File: src/rtl/fdiv_pkg.sv
// Shared constants and elaboration-time helpers for the multi-channel clock divider.
package fdiv_pkg;

    localparam int unsigned CNT_W_DEF       = 32;
    localparam int unsigned DEFAULT_DIV_DEF = 0;

    // Ceiling log2, evaluated at elaboration time.
    function automatic int unsigned clog2(input int unsigned value);
        int unsigned r;
        int unsigned v;
        r = 0;
        v = (value > 0) ? value - 1 : 0;
        while (v > 0) begin
            r = r + 1;
            v = v >> 1;
        end
        return r;
    endfunction

    // Channel index width: wide enough to also express index N_CH, so that an
    // out-of-range address can actually be presented and rejected.
    function automatic int unsigned ch_idx_w(input int unsigned n_ch);
        int unsigned w;
        w = clog2(n_ch + 1);
        return (w < 1) ? 1 : w;
    endfunction

endpackage

File: src/rtl/div_channel.sv
// One divider channel: half-period counter, active/shadow divisor pair,
// square-wave toggle flop and rising-edge tick flop.
module div_channel
    import fdiv_pkg::*;
#(
    parameter int unsigned CNT_W       = CNT_W_DEF,
    parameter int unsigned DEFAULT_DIV = DEFAULT_DIV_DEF
) (
    input  logic             clk,
    input  logic             rst,
    input  logic             en,
    input  logic             wr,
    input  logic [CNT_W-1:0] wr_data,
    output logic             clk_out,
    output logic             tick,
    output logic             busy
);

    localparam logic [CNT_W-1:0] RST_DIV = CNT_W'(DEFAULT_DIV);

    logic [CNT_W-1:0] cnt_q,    cnt_d;
    logic [CNT_W-1:0] active_q, active_d;
    logic [CNT_W-1:0] shadow_q, shadow_d;
    logic             clk_out_q, clk_out_d;
    logic             tick_q,    tick_d;
    logic             busy_q,    busy_d;
    logic             toggle;

    // Next-state: the active divisor only moves at a toggle (or while idle),
    // and a write landing on that edge goes straight through via shadow_d.
    always_comb begin
        toggle    = (cnt_q == active_q);
        shadow_d  = wr ? wr_data : shadow_q;
        cnt_d     = cnt_q;
        active_d  = active_q;
        clk_out_d = clk_out_q;
        tick_d    = 1'b0;
        if (!en) begin
            cnt_d     = '0;
            clk_out_d = 1'b0;
            active_d  = shadow_d;
        end else if (toggle) begin
            cnt_d     = '0;
            clk_out_d = ~clk_out_q;
            tick_d    = ~clk_out_q;
            active_d  = shadow_d;
        end else begin
            cnt_d     = cnt_q + CNT_W'(1);
        end
        busy_d = (shadow_d != active_d);
    end

    always_ff @(posedge clk or posedge rst) begin
        if (rst) begin
            cnt_q     <= '0;
            active_q  <= RST_DIV;
            shadow_q  <= RST_DIV;
            clk_out_q <= 1'b0;
            tick_q    <= 1'b0;
            busy_q    <= 1'b0;
        end else begin
            cnt_q     <= cnt_d;
            active_q  <= active_d;
            shadow_q  <= shadow_d;
            clk_out_q <= clk_out_d;
            tick_q    <= tick_d;
            busy_q    <= busy_d;
        end
    end

    assign clk_out = clk_out_q;
    assign tick    = tick_q;
    assign busy    = busy_q;

endmodule

File: src/rtl/multi_clk_divider.sv
// N-channel programmable clock divider / tick generator: write-address decode
// feeding an array of independent div_channel instances.
module multi_clk_divider
    import fdiv_pkg::*;
#(
    parameter int unsigned N_CH        = 4,
    parameter int unsigned CNT_W       = CNT_W_DEF,
    parameter int unsigned DEFAULT_DIV = DEFAULT_DIV_DEF,
    localparam int unsigned CH_W       = ch_idx_w(N_CH)
) (
    input  logic             clk,
    input  logic             rst,
    input  logic [N_CH-1:0]  en,
    input  logic             wr_en,
    input  logic [CH_W-1:0]  wr_ch,
    input  logic [CNT_W-1:0] wr_data,
    output logic [N_CH-1:0]  clk_out,
    output logic [N_CH-1:0]  tick,
    output logic [N_CH-1:0]  busy
);

    logic [N_CH-1:0] wr_vec;

    // One-hot write decode; an address >= N_CH matches no channel.
    always_comb begin
        wr_vec = '0;
        for (int unsigned i = 0; i < N_CH; i++) begin
            wr_vec[i] = wr_en && (wr_ch == CH_W'(i));
        end
    end

    for (genvar g = 0; g < N_CH; g++) begin : g_ch
        div_channel #(
            .CNT_W       (CNT_W),
            .DEFAULT_DIV (DEFAULT_DIV)
        ) u_ch (
            .clk     (clk),
            .rst     (rst),
            .en      (en[g]),
            .wr      (wr_vec[g]),
            .wr_data (wr_data),
            .clk_out (clk_out[g]),
            .tick    (tick[g]),
            .busy    (busy[g])
        );
    end

endmodule

File: config.mk
export PLATFORM = asap7
export DESIGN_NAME = multi_clk_divider
export DESIGN_NICKNAME = d
export VERILOG_FILES = /design/src/rtl/fdiv_pkg.sv /design/src/rtl/div_channel.sv /design/src/rtl/multi_clk_divider.sv
export SDC_FILE = /design/constraint.sdc
export NUM_CORES = 1
export LEC_CHECK = 0
export ABC_CLOCK_PERIOD_IN_PS = 1099
export BUFFER_PORTS_ARGS = -buffer_cell BUFx2_ASAP7_75t_R
export CORE_UTILIZATION = 57
export CORNER = TC
export DETAILED_ROUTE_END_ITERATION = 12
export GPL_TIMING_DRIVEN = 0
export PLACE_DENSITY_LB_ADDON = 0.12
export REMOVE_ABC_BUFFERS = 1
export SYNTH_ARGS = -nofsm -noshare
export SYNTH_HDL_FRONTEND = slang
export SYNTH_SLANG_ARGS = --single-unit
export TNS_END_PERCENT = 20
File: constraint.sdc
# times in ps, capacitances in fF
create_clock -name clk -period 1099 [get_ports clk]
set_input_delay 54.95 -clock clk [delete_from_list [all_inputs] [get_ports clk]]
set_output_delay 54.95 -clock clk [all_outputs]
set_load 5 [all_outputs]
**Word level (Yosys, flattened, before mapping)**

Cells that the tools add are included.

- $add $sub $neg: 4
- Eq/ne operators: 15
- Muxes and demuxes: 36
- Bitwise gates (word level): 4
- Reductions and logical operators: 5

Operators by type and width:

| operator | count |
|---|---|
| $mux 32 | 20 |
| $add 32x1->32 const B | 4 |
| $eq 32x32->1 | 4 |
| $ne 32x32->1 | 4 |
| $mux 1 | 16 |
| $ne 2x1->1 const B | 4 |
| $eq 3x2->1 const B | 2 |
| $logic_and 1x1->1 | 4 |
| $not 1->1 | 4 |
| $eq 3x1->1 const B | 1 |
| $logic_not 3->1 | 1 |

- Bits in registers: 396
- Output and inout bits: 12

**Logic depth before layout (Yosys ltp)**

Gate-level depths: netlist of run 1.

- Word-level depth: 6
- Gate-level depth with buffers: 11
- Depth with buffers taken out: 8

**By module**

From an unflattened synthesis of run 1, not the netlist that was laid out.

- Cell total of the unflattened synthesis: 1914
- Area, all modules: 303.483 sq um

By module, submodules not included:

| module | times used | cells each | area an instance (sq um) |
|---|---|---|---|
| div_channel at g_ch[1].u_ch ... | 3 | 476 | 75.641 |
| div_channel at g_ch[0].u_ch | 1 | 479 | 75.918 |
| multi_clk_divider | 1 | 7 | 0.642 |

**Worst setup path after synthesis of run 1**

No wires, ideal clock.

- Path type: reg2reg
- Start: register g_ch[0].u_ch.cnt_q[0]
- End: register g_ch[0].u_ch.cnt_q[31]
- Library setup time: 18.5 ps
- Data arrival time: 413.8 ps
- Setup slack: 666.7 ps
- Stages on the path, launching flop included: 8
- Clock period less this slack: 432.3 ps
- Cells stage by stage: DFFASRHQNx1 -> OR5x1 -> OR5x1 -> OR4x2 -> OR3x2 -> OR5x1 -> XOR2x2 -> AND2x4

- Cells in the longest elaborated chain, start to end: 3
- Elaborated cells on any way between the ends: 4
- Classes of those cells: 1 x add/sub; 1 x eq/ne; 2 x mux

RTL lines:

| what | RTL line | RTL |
|---|---|---|
| from (decl) | div_channel.sv:21 | `logic [CNT_W-1:0] cnt_q, cnt_d;` |
| from (signal assigned) | div_channel.sv:62 | `cnt_q <= cnt_d;` |
| $add 32x1->32 or $eq 32x32->1 (tied branches) | div_channel.sv:48, div_channel.sv:32 |  |
| $mux 32 (*) | div_channel.sv:42 | `end else if (toggle) begin` |
| $mux 32 (*) | div_channel.sv:38 | `if (!en) begin` |
| via g_ch[0].u_ch.cnt_d[31] | div_channel.sv:21 |  |

Mark *: on every way through the listed nets, which the timed path passes. The rest lies on a longest branch.
A chain may end at the register's enable or synchronous reset.

**Worst setup path in the final report of run 1**

- Start: input wr_en
- End: register g_ch[2].u_ch.busy_q

- Cells in the longest elaborated chain, start to end: 5

RTL lines:

| what | RTL line | RTL |
|---|---|---|
| from (decl) | multi_clk_divider.sv:14 | `input logic wr_en,` |
| $logic_and 1x1->1 (*) | multi_clk_divider.sv:28 | `wr_vec[i] = wr_en && (wr_ch == CH_W'(i));` |
| $mux 32 (*) | div_channel.sv:33 | `shadow_d = wr ? wr_data : shadow_q;` |
| $mux 32 | div_channel.sv:42 |  |
| $mux 32 | div_channel.sv:38 |  |
| $ne 32x32->1 (*) | div_channel.sv:50 | `busy_d = (shadow_d != active_d);` |
| via g_ch[2].u_ch.busy_d | div_channel.sv:26 | `logic busy_q, busy_d;` |
| to (signal assigned) | div_channel.sv:67 | `busy_q <= busy_d;` |
| to (decl) | div_channel.sv:26 |  |

Marks and branches as above.

==> results.sh, run 1 <==
export IMPL_swShare=0.321
export IMPL_multiInputGateArea_sq_um=151
export IMPL_netlist_area_leader_share=0.473
export IMPL_synth_compound_area_frac=0.146
export IMPL_post_cts_setup_buffers=0
export IMPL_period_minus_slack_ps=653
export IMPL_port_buffers=53
export IMPL_placed_cells=2554
export IMPL_num_vias=21439
export IMPL_cp_start_kind="input pin"
export IMPL_n_fill_cell=2787
export IMPL_leakage_nw=232
export IMPL_dp_final_hpwl_mm=5.04
export IMPL_ys_async_sr_fraction=1.00
export IMPL_clock_latency_ps=98
export IMPL_crit_cells=8
export IMPL_synth_xor_area_frac=0.0930
export IMPL_finalHoldViolCount=0
export IMPL_period_share=0.594
export IMPL_vdd_ir_drop_max_mv=1.24
export IMPL_fp_dieW_microns=25.6
export IMPL_synth_ff_type="DFFASRHQNx1"
export IMPL_nets=2466
export IMPL_relSlewSlack=0.0345
export IMPL_maxSlewViolCount=0
export IMPL_power_density_mw_per_mm2=2960
export IMPL_m3WireLength_mm=3.53
export IMPL_grt_pass1_vias=18878
export IMPL_die_area_sq_um=655
export IMPL_power_frac_seq=0.432
export IMPL_cts_sinks=396
export IMPL_crit_path_max_incr_delay_ps=178
export IMPL_synth_area_top_cells="DFFASRHQNx1 (47%), NAND2x1 (6.9%), XNOR2x2 (6.1%)"
export IMPL_place_ws_ps=384
export IMPL_synth_area_per_cell_sq_um=0.155
export IMPL_finalInstanceArea_sq_um=351
export IMPL_drt_m2_wl_mm=2.46
export IMPL_outcome="completed"
export IMPL_synth_comb_area_leader="simple AND/OR/NAND/NOR gates"
export IMPL_yosysTopAreaCell="DFFASRHQNx1"
export IMPL_tightest_slew_ps=309
export IMPL_setup_violations=0
export IMPL_end_kind="flop"
export IMPL_cp_required_ps=1183
export IMPL_cts_max_path_buffers=3
export IMPL_coreArea_sq_um=553
export IMPL_yosys_cell_types_count=43
export IMPL_cp_max_fo=61
export IMPL_htree_levels=1
export IMPL_first_iter_violations=587
export IMPL_crit_chain="BUFx2 -> INVx1 -> OR4x1 -> AO21x1 -> AO222x2 -> OR5x1 -> OR5x1 -> AO211x2"
export IMPL_drv_cap=0
export IMPL_yosys_warnings=1
export IMPL_route_m4_wl_microns=810
export IMPL_wl_mm=6.94
export IMPL_fin_skew_ps=11.1
export IMPL_arrival_ps=737
export IMPL_yosys_area_share_adder=0
export IMPL_p_comb_frac=0.269
export IMPL_worstSetupPathType="in2reg"
export IMPL_cts_resized=0
export IMPL_initial_utilization=0.574
export IMPL_cp_common_cell="OR5x1"
export IMPL_synth_seq_cells=396
export IMPL_row_count=87
export IMPL_timing_final_ws_setup_ps=446
export IMPL_synth_most_common_cell="DFFASRHQNx1"
export IMPL_die_h_microns=25.6
export IMPL_tns_ps=0
export IMPL_placed_cell_area_sq_um=341
export IMPL_post_route_drc_count=0
export IMPL_path_buf_inv=2
export IMPL_gr_total_overflow=0
export IMPL_synthCells=2050
export IMPL_power_switching_mw=0.334
export IMPL_cp_slowest_cell="INVx1"
export IMPL_grt_max_degree=62
export IMPL_ant_nets=0
export IMPL_track_usage=0.127
export IMPL_crit_family="buffers and inverters"
export IMPL_dr_pass1_iters=4
export IMPL_worstRegToRegCells=11
export IMPL_ys_seq_area_frac=0.473
export IMPL_area_growth_pct=10.6
export IMPL_power_clock_fraction=0.299
export IMPL_min_path_type="in2reg"
export IMPL_layout_drive_gt1_share=0.277
export IMPL_final_cells=2611
export IMPL_fmax_mhz=1530
export IMPL_place_gp_congestion=0.583
export IMPL_hold_depth=3
export IMPL_synth_commonest_cells="DFFASRHQNx1 (396), NAND2x1 (249), BUFx2 (146), OA21x2 (139), XNOR2x2 (121)"
export IMPL_synth_simple_area_share=0.237
export IMPL_rsz0062_at_grt="false"
export IMPL_vias_per_cell=8.21
export IMPL_cts_root_buf="BUFx8"
export IMPL_avgRoutedWirePerCell_microns=2.66
export IMPL_seq_area_sq_um=150
export IMPL_path_clk_slew_ps=17
export IMPL_numCtsBuffers=23
export IMPL_grt_pass1_wl_mm=10.5
export IMPL_internal_power_mw=0.706
export IMPL_tritoncts="done"
export IMPL_ioPinCount=54
export IMPL_diodes=0
export IMPL_syn_area_sq_um=317
## power groups by stage
stage / registers (mW) / clock network (mW) / logic, mW
2_1_floorplan: 0.451 / 0 / 0.233
3_3_place_gp: 0.464 / 0 / 0.266
3_5_place_dp: 0.457 / 0 / 0.275
4_1_cts: 0.449 / 0.312 / 0.277
5_1_grt: 0.452 / 0.324 / 0.291
6_report: 0.450 / 0.311 / 0.280
## metrics by stage
step           hold WS (ps)  power, mW  utilization
6_report               5.84       1.04        0.635
3_3_place_gp           58.3      0.730        0.601
4_1_cts                1.44       1.04        0.634
5_1_grt               0.915       1.07        0.635
3_5_place_dp           59.2      0.732        0.616
2_1_floorplan          56.6      0.684            -
## per-layer routing
layer | part of all wire | global-route usage | up-vias
M6 | 0 | 0 | 0
M2 | 0.35 | 0.315 | 12326
M7 | 0 | 0 | -
M4 | 0.12 | 0.0239 | 107
M1 | - | - | 7463
M5 | 0.020 | 0.0173 | 0
M3 | 0.51 | 0.263 | 1543
## worst reg2reg max path: stages (launching register included)
cell and delay (ps):
DFFASRHQNx1 88, XNOR2x2 41, AND4x1 30, AND5x1 36, AND4x1 95, NOR2x1 89
BUFx10 55, BUFx10 35, BUFx6f 29, BUFx6f 28, NAND2x1 15, OA21x2 24
## registers in the layout (all words and copies together), names as in the netlist
| signal | count |
|---|---|
| g_ch.u_ch.clk_out | 4 |
| g_ch.u_ch.tick | 4 |
| g_ch.u_ch.busy | 4 |
| g_ch.u_ch.active_q | 128 |
| g_ch.u_ch.cnt_q | 128 |
| g_ch.u_ch.shadow_q | 128 |
## placed cells by master (no fill, tap or decap), drive strengths merged, types with 11 or more instances in the layout
cell	n
OR4	41
OA211	22
AND4	55
AND3	115
NAND2	249
OA21	139
TIEHI	396
OR2	76
OR5	57
AO22	14
OAI21	34
DFFASRHQN	396
NOR2	47
BUF	137
XNOR2	121
INV	125
OAI22	15
AO33	11
XOR2	63
AND2	62
OA31	12
AO21	50
AND5	31
OR3	73
AOI21	44
## kinds of logic after synthesis
family,after synthesis
AO/OA/AOI/OAI,390
XOR/XNOR,184
buffers and inverters,270
flip-flops,396
other,1
AND/OR/NAND/NOR,809
## path summary, 6_finish.rpt
path,startpoint,endpoint,slack [ps]
max in group asynchronous,rst,g_ch[0].u_ch.cnt_q[9],884
min in group asynchronous,rst,g_ch[2].u_ch.shadow_q[30],7
max reg2reg,g_ch[2].u_ch.cnt_q[27],g_ch[2].u_ch.active_q[12],512
min,wr_data[22],g_ch[2].u_ch.shadow_q[22],6
max,wr_en,g_ch[2].u_ch.busy,446
min reg2reg,g_ch[1].u_ch.shadow_q[11],g_ch[1].u_ch.shadow_q[11],59
## cell type report
cell class | instances | share of cell area
multi-input cells | 1383 | 0.430
flip-flops and latches | 396 | 0.428
tie cells | 396 | 0.0493
repair buffers | 103 | 0.0382
clock buffers | 34 | 0.0240
inverters | 121 | 0.0152
well taps | 174 | 0.0145
clock inverters | 4 | 0.00116
## what timing repair did
action | CTS | global route
hold endpoints to repair | 45 | 0
setup endpoints to repair | 0 | 0
hold buffers | 17 | 0
Note: power is estimated with default switching activity, not from simulation.
==> run 2: changes to the inputs <==
--- a/config.mk
+++ b/config.mk
@@ -5,7 +5,8 @@
 export SDC_FILE = /design/constraint.sdc
 export NUM_CORES = 1
 export LEC_CHECK = 0
-export ABC_CLOCK_PERIOD_IN_PS = 1099
+export ABC_AREA = 1
+export ABC_CLOCK_PERIOD_IN_PS = 547
 export BUFFER_PORTS_ARGS = -buffer_cell BUFx2_ASAP7_75t_R
 export CORE_UTILIZATION = 57
 export CORNER = TC
==> constraint.sdc (replaced) <==
# times in ps, capacitances in fF
create_clock -name clk -period 547 [get_ports clk]
set_input_delay 27.35 -clock clk [delete_from_list [all_inputs] [get_ports clk]]
set_output_delay 27.35 -clock clk [all_outputs]
set_load 5 [all_outputs]
==> results.sh, run 2 <==
export IMPL_ant_nets=0
export IMPL_vias_per_cell=6.79
export IMPL_relSlewSlack=0.201
export IMPL_yosys_warnings=1
export IMPL_final_cells=3324
export IMPL_setup_violations=0
export IMPL_layout_common_cells="NAND2x1 (476), INVx1 (428), DFFASRHQNx1 (396), TIEHIx1 (396), OAI21x1 (332)"
export IMPL_grt_pass1_vias=21057
export IMPL_highest_layer="M5"
export IMPL_avgRoutedWirePerCell_microns=1.92
export IMPL_synth_area_per_cell_sq_um=0.133
export IMPL_yosysTopAreaCell="DFFASRHQNx1"
export IMPL_power_density_mw_per_mm2=5890
export IMPL_synth_seq_cells=396
export IMPL_drt_m2_wl_mm=2.33
export IMPL_die_area_sq_um=714
export IMPL_first_iter_violations=460
export IMPL_grt_pass1_wl_mm=10.3
export IMPL_synth_most_common_cell="NAND2x1"
export IMPL_synth_commonest_cells="NAND2x1 (476), INVx1 (429), DFFASRHQNx1 (396), OAI21x1 (332), NOR2x1 (279)"
export IMPL_diodes=0
export IMPL_synth_area_top_cells="DFFASRHQNx1 (43%), NAND2x1 (12%), OAI21x1 (11%)"
export IMPL_power_mw=2.32
export IMPL_end_kind="flop"
export IMPL_m3WireLength_mm=3.42
export IMPL_fin_skew_ps=10.8
export IMPL_post_route_drc_count=0
export IMPL_cp_max_fo=14
export IMPL_ys_seq_area_frac=0.431
export IMPL_finalInstanceArea_sq_um=394
export IMPL_fmax_mhz=1920
export IMPL_final_core_util=0.650
export IMPL_nets=3168
export IMPL_tightest_slew_ps=256
export IMPL_clock_latency_ps=95
export IMPL_placed_cells=3203
export IMPL_route_m4_wl_microns=513
export IMPL_netlist_area_leader_share=0.431
export IMPL_post_cts_setup_buffers=0
export IMPL_place_ws_ps=34.9
export IMPL_coreArea_sq_um=606
export IMPL_placed_cell_area_sq_um=379
export IMPL_initial_utilization=0.574
export IMPL_row_count=91
export IMPL_tritoncts="done"
export IMPL_rsz0062_at_grt="false"
export IMPL_place_gp_congestion=0.563
export IMPL_period_share=0.950
export IMPL_ioPinCount=54
export IMPL_dr_pass1_iters=4
export IMPL_wl_mm=6.37
export IMPL_grt_max_degree=60
export IMPL_track_usage=0.110
export IMPL_drv_cap=0
export IMPL_synth_ff_type="DFFASRHQNx1"
export IMPL_htree_levels=1
export IMPL_dp_final_hpwl_mm=4.61
export IMPL_hold_buffers=80
export IMPL_finalHoldViolCount=0
export IMPL_timing_final_ws_setup_ps=27.5
export IMPL_cts_sinks=396
export IMPL_path_clk_slew_ps=19
export IMPL_yosys_cell_types_count=30
export IMPL_outcome="completed"
export IMPL_n_fill_cell=3178
export IMPL_tns_ps=0
export IMPL_fp_dieW_microns=26.7
export IMPL_maxSlewViolCount=0
export IMPL_port_buffers=53
export IMPL_ys_async_sr_fraction=1.00
export IMPL_mostFrequentLayoutCell="NAND2x1"
export IMPL_num_vias=22579
export IMPL_largestRegisters="g_ch.u_ch.active_q (128), g_ch.u_ch.cnt_q (128), g_ch.u_ch.shadow_q (128)"
export IMPL_cts_resized=0
export IMPL_cts_max_path_buffers=3
export IMPL_cp_start_kind="flop"
export IMPL_hold_ws_ps=3.75
export IMPL_die_h_microns=26.7
export IMPL_numCtsBuffers=23
export IMPL_min_path_type="in2reg"
export IMPL_cp_required_ps=624
export IMPL_gr_total_overflow=0
export IMPL_area_growth_pct=13.2
export IMPL_vdd_ir_drop_max_mv=2.37
export IMPL_period_minus_slack_ps=520
export IMPL_worstSetupPathType="reg2reg"
export IMPL_arrival_ps=596
export IMPL_seq_area_sq_um=150
export IMPL_multiInputGateArea_sq_um=170
export IMPL_layout_drive_gt1_share=0.170
export IMPL_cts_root_buf="BUFx8"
export IMPL_syn_area_sq_um=348
export IMPL_leakage_nw=256
export IMPL_synthCells=2616
[run 2: worst paths after layout]
path / start / end / cells past startpoint / slack, ps
worst max-delay path: g_ch[0].u_ch.cnt_q[0] / g_ch[0].u_ch.busy / 17 / 27
worst min-delay path: wr_data[26] / g_ch[3].u_ch.shadow_q[26] / 5 / 4
worst max register to register: g_ch[0].u_ch.cnt_q[0] / g_ch[0].u_ch.busy / 17 / 27
worst min register to register: g_ch[2].u_ch.cnt_q[30] / g_ch[2].u_ch.cnt_q[30] / 1 / 64
max in group asynchronous: rst / g_ch[1].u_ch.active_q[21] / 9 / 343
min in group asynchronous: rst / g_ch[0].u_ch.active_q[9] / 6 / 11
[run 2: final cells by class]
cell class,count,area share
Sequential cell,396,0.381
Clock buffer,35,0.0214
Inverter,438,0.0491
Clock inverter,6,0.00141
Multi-Input combinational cell,1673,0.430
Tie cell,396,0.0439
Tap cell,182,0.0135
Timing Repair Buffer,198,0.0596
[run 2: per-layer routing]
layer / up-vias / GRT usage
M1: 8716 / -
M5: 0 / 0.0125
M3: 965 / 0.244
M2: 12812 / 0.262
M4: 86 / 0.0130
M6: 0 / 0
M7: - / 0
[run 2: where the power goes]
group	internal [mW]	leakage (nW)	total, mW	switching, mW
clock network	0.324	13.6	0.628	0.304
registers	0.787	63.9	0.904	0.117
logic	0.339	179	0.788	0.450
total	1.45	256	2.32	0.871
[run 2: cells by family after synthesis]
kind of cell / synth area share
other cells: 0.000126
flops: 0.431
buf+inv: 0.0819
xor+xnor: 0.0589
simple gates: 0.242
compound gates: 0.186
[run 2: worst max-delay path, cell delays in order (launching register included)]
cell         delay [ps]
DFFASRHQNx1          79
XOR2x2               45
NOR2x1               12
NAND2x1              17
NOR2x1               20
NAND2x1              19
OAI21x1              49
BUFx10               52
BUFx6f               29
BUFx6f               27
BUFx6f               25
OAI21x1              20
NAND2x1              13
NAND2x1              17
NOR2x1               17
NAND2x1              20
NOR2x1               17
NAND2x1              14
==> run 3: changes to the inputs <==
--- a/config.mk
+++ b/config.mk
@@ -6,9 +6,9 @@
 export NUM_CORES = 1
 export LEC_CHECK = 0
 export ABC_AREA = 1
-export ABC_CLOCK_PERIOD_IN_PS = 547
+export ABC_CLOCK_PERIOD_IN_PS = 655
 export BUFFER_PORTS_ARGS = -buffer_cell BUFx2_ASAP7_75t_R
-export CORE_UTILIZATION = 57
+export CORE_UTILIZATION = 60
 export CORNER = TC
 export DETAILED_ROUTE_END_ITERATION = 12
 export GPL_TIMING_DRIVEN = 0
==> constraint.sdc (replaced) <==
# times in ps, capacitances in fF
create_clock -name clk -period 655 [get_ports clk]
set_input_delay 32.75 -clock clk [delete_from_list [all_inputs] [get_ports clk]]
set_output_delay 32.75 -clock clk [all_outputs]
set_load 5 [all_outputs]
==> results.sh, run 3 (synthesis gave the netlist of run 2 again) <==
export IMPL_outcome="completed"
export IMPL_highest_layer="M5"
export IMPL_end_kind="flop"
export IMPL_gr_total_overflow=0
export IMPL_area_growth_pct=12.8
export IMPL_relSlewSlack=0.192
export IMPL_place_ws_ps=144
export IMPL_numCtsBuffers=23
export IMPL_grt_pass1_vias=21198
export IMPL_drt_m2_wl_mm=2.24
export IMPL_setup_violations=0
export IMPL_drv_cap=0
export IMPL_timing_final_ws_setup_ps=139
export IMPL_ioPinCount=54
export IMPL_cts_sinks=396
export IMPL_cp_required_ps=728
export IMPL_nets=3149
export IMPL_leakage_nw=255
export IMPL_rsz0062_at_grt="false"
export IMPL_cts_resized=0
export IMPL_diodes=0
export IMPL_arrival_ps=589
export IMPL_place_gp_congestion=0.556
export IMPL_maxSlewViolCount=0
export IMPL_row_count=88
export IMPL_period_minus_slack_ps=516
export IMPL_num_vias=22664
export IMPL_fp_dieW_microns=26.1
export IMPL_tightest_slew_ps=259
export IMPL_die_area_sq_um=681
export IMPL_die_h_microns=26.1
export IMPL_route_m4_wl_microns=576
export IMPL_avgRoutedWirePerCell_microns=1.92
export IMPL_post_cts_setup_buffers=0
export IMPL_period_share=0.788
export IMPL_htree_levels=1
export IMPL_fmax_mhz=1940
export IMPL_vias_per_cell=6.87
export IMPL_finalHoldViolCount=0
export IMPL_cts_max_path_buffers=3
export IMPL_power_density_mw_per_mm2=4990
export IMPL_fin_skew_ps=10.4
export IMPL_dp_final_hpwl_mm=4.66
export IMPL_worstSetupPathType="reg2reg"
export IMPL_final_cells=3298
export IMPL_port_buffers=53
export IMPL_first_iter_violations=419
export IMPL_largestRegisters="g_ch.u_ch.active_q (128), g_ch.u_ch.cnt_q (128), g_ch.u_ch.shadow_q (128)"
export IMPL_layout_common_cells="NAND2x1 (476), INVx1 (428), DFFASRHQNx1 (396), TIEHIx1 (396), OAI21x1 (332)"
export IMPL_layout_drive_gt1_share=0.164
export IMPL_dr_pass1_iters=4
export IMPL_initial_utilization=0.610
export IMPL_path_clk_slew_ps=20
export IMPL_placed_cells=3196
export IMPL_coreArea_sq_um=571
export IMPL_reg2reg_setup_slack_ps=139
export IMPL_clock_latency_ps=94
export IMPL_cts_root_buf="BUFx8"
export IMPL_hold_buffers=60
export IMPL_cp_start_kind="flop"
export IMPL_grt_max_degree=59
export IMPL_tritoncts="done"
export IMPL_min_path_type="in2reg"
export IMPL_vdd_ir_drop_max_mv=2.23
export IMPL_ant_nets=0
export IMPL_post_route_drc_count=0
export IMPL_m3WireLength_mm=3.43
export IMPL_cp_max_fo=23
export IMPL_grt_pass1_wl_mm=10.2
export IMPL_track_usage=0.114
export IMPL_wl_mm=6.33
export IMPL_mostFrequentLayoutCell="NAND2x1"
[run 3: cell types whose count changed in the layout (fill, tap and decap cells not counted), sizes merged]
cell and delta:
INV -4, BUF -16
[run 3: layout make-up]
class | instances | area, sq um
tie cells | 396 | 17.3
flip-flops and latches | 396 | 150
repair buffers | 179 | 21.8
inverters | 438 | 19.4
well taps | 176 | 5.13
clock buffers | 38 | 9.40
multi-input cells | 1673 | 170
clock inverters | 2 | 0.204
fillers | 2936 | 178
[run 3: worst max-delay path, stage by stage (launching register included)]
cell and delay [ps]:
DFFASRHQNx1 78, XOR2x2 45, NOR2x1 12, NAND2x1 17
NOR2x1 20, NAND2x1 20, OAI21x1 38, BUFx10 47
BUFx6f 28, BUFx10 31, INVx1 84, OA21x2 44
OA21x2 22
[run 3: path summary, 6_finish.rpt]
path                                         from                         to  cells after the start
min reg2reg                g_ch[0].u_ch.cnt_q[28]     g_ch[0].u_ch.cnt_q[28]                      1
max                         g_ch[0].u_ch.cnt_q[0]     g_ch[0].u_ch.cnt_q[23]                     12
min                                   wr_data[29]  g_ch[3].u_ch.shadow_q[29]                      4
max reg2reg                 g_ch[0].u_ch.cnt_q[0]     g_ch[0].u_ch.cnt_q[23]                     12
max in group asynchronous                     rst     g_ch[1].u_ch.cnt_q[19]                     10
min in group asynchronous                     rst      g_ch[0].u_ch.cnt_q[8]                      6
[run 3: routing by layer]
metal	global-route usage	up-vias
M7	0	-
M6	0	0
M5	0.0115	0
M4	0.0121	80
M3	0.257	1024
M2	0.270	12883
M1	-	8677
[run 3: power by group]
part / switching (mW) / internal (mW)
Sequential: 0.0982 / 0.657
Clock: 0.252 / 0.298
Combinational: 0.377 / 0.281
[run 3: stage by stage]
stage | area [sq um] | hold slack [ps] | power (mW) | TNS (ps) | utilization
CTS | 393 | 0.0788 | 1.97 | 0 | 0.688
global route | 393 | 1.08 | 2.03 | 0 | 0.688
floorplan | 356 | 37.9 | 1.34 | -230366 | -
global placement | 365 | 59.8 | 1.41 | -389100 | 0.640
finish | 393 | 0.691 | 1.96 | 0 | 0.688
detailed placement | 379 | 52.9 | 1.42 | 0 | 0.664
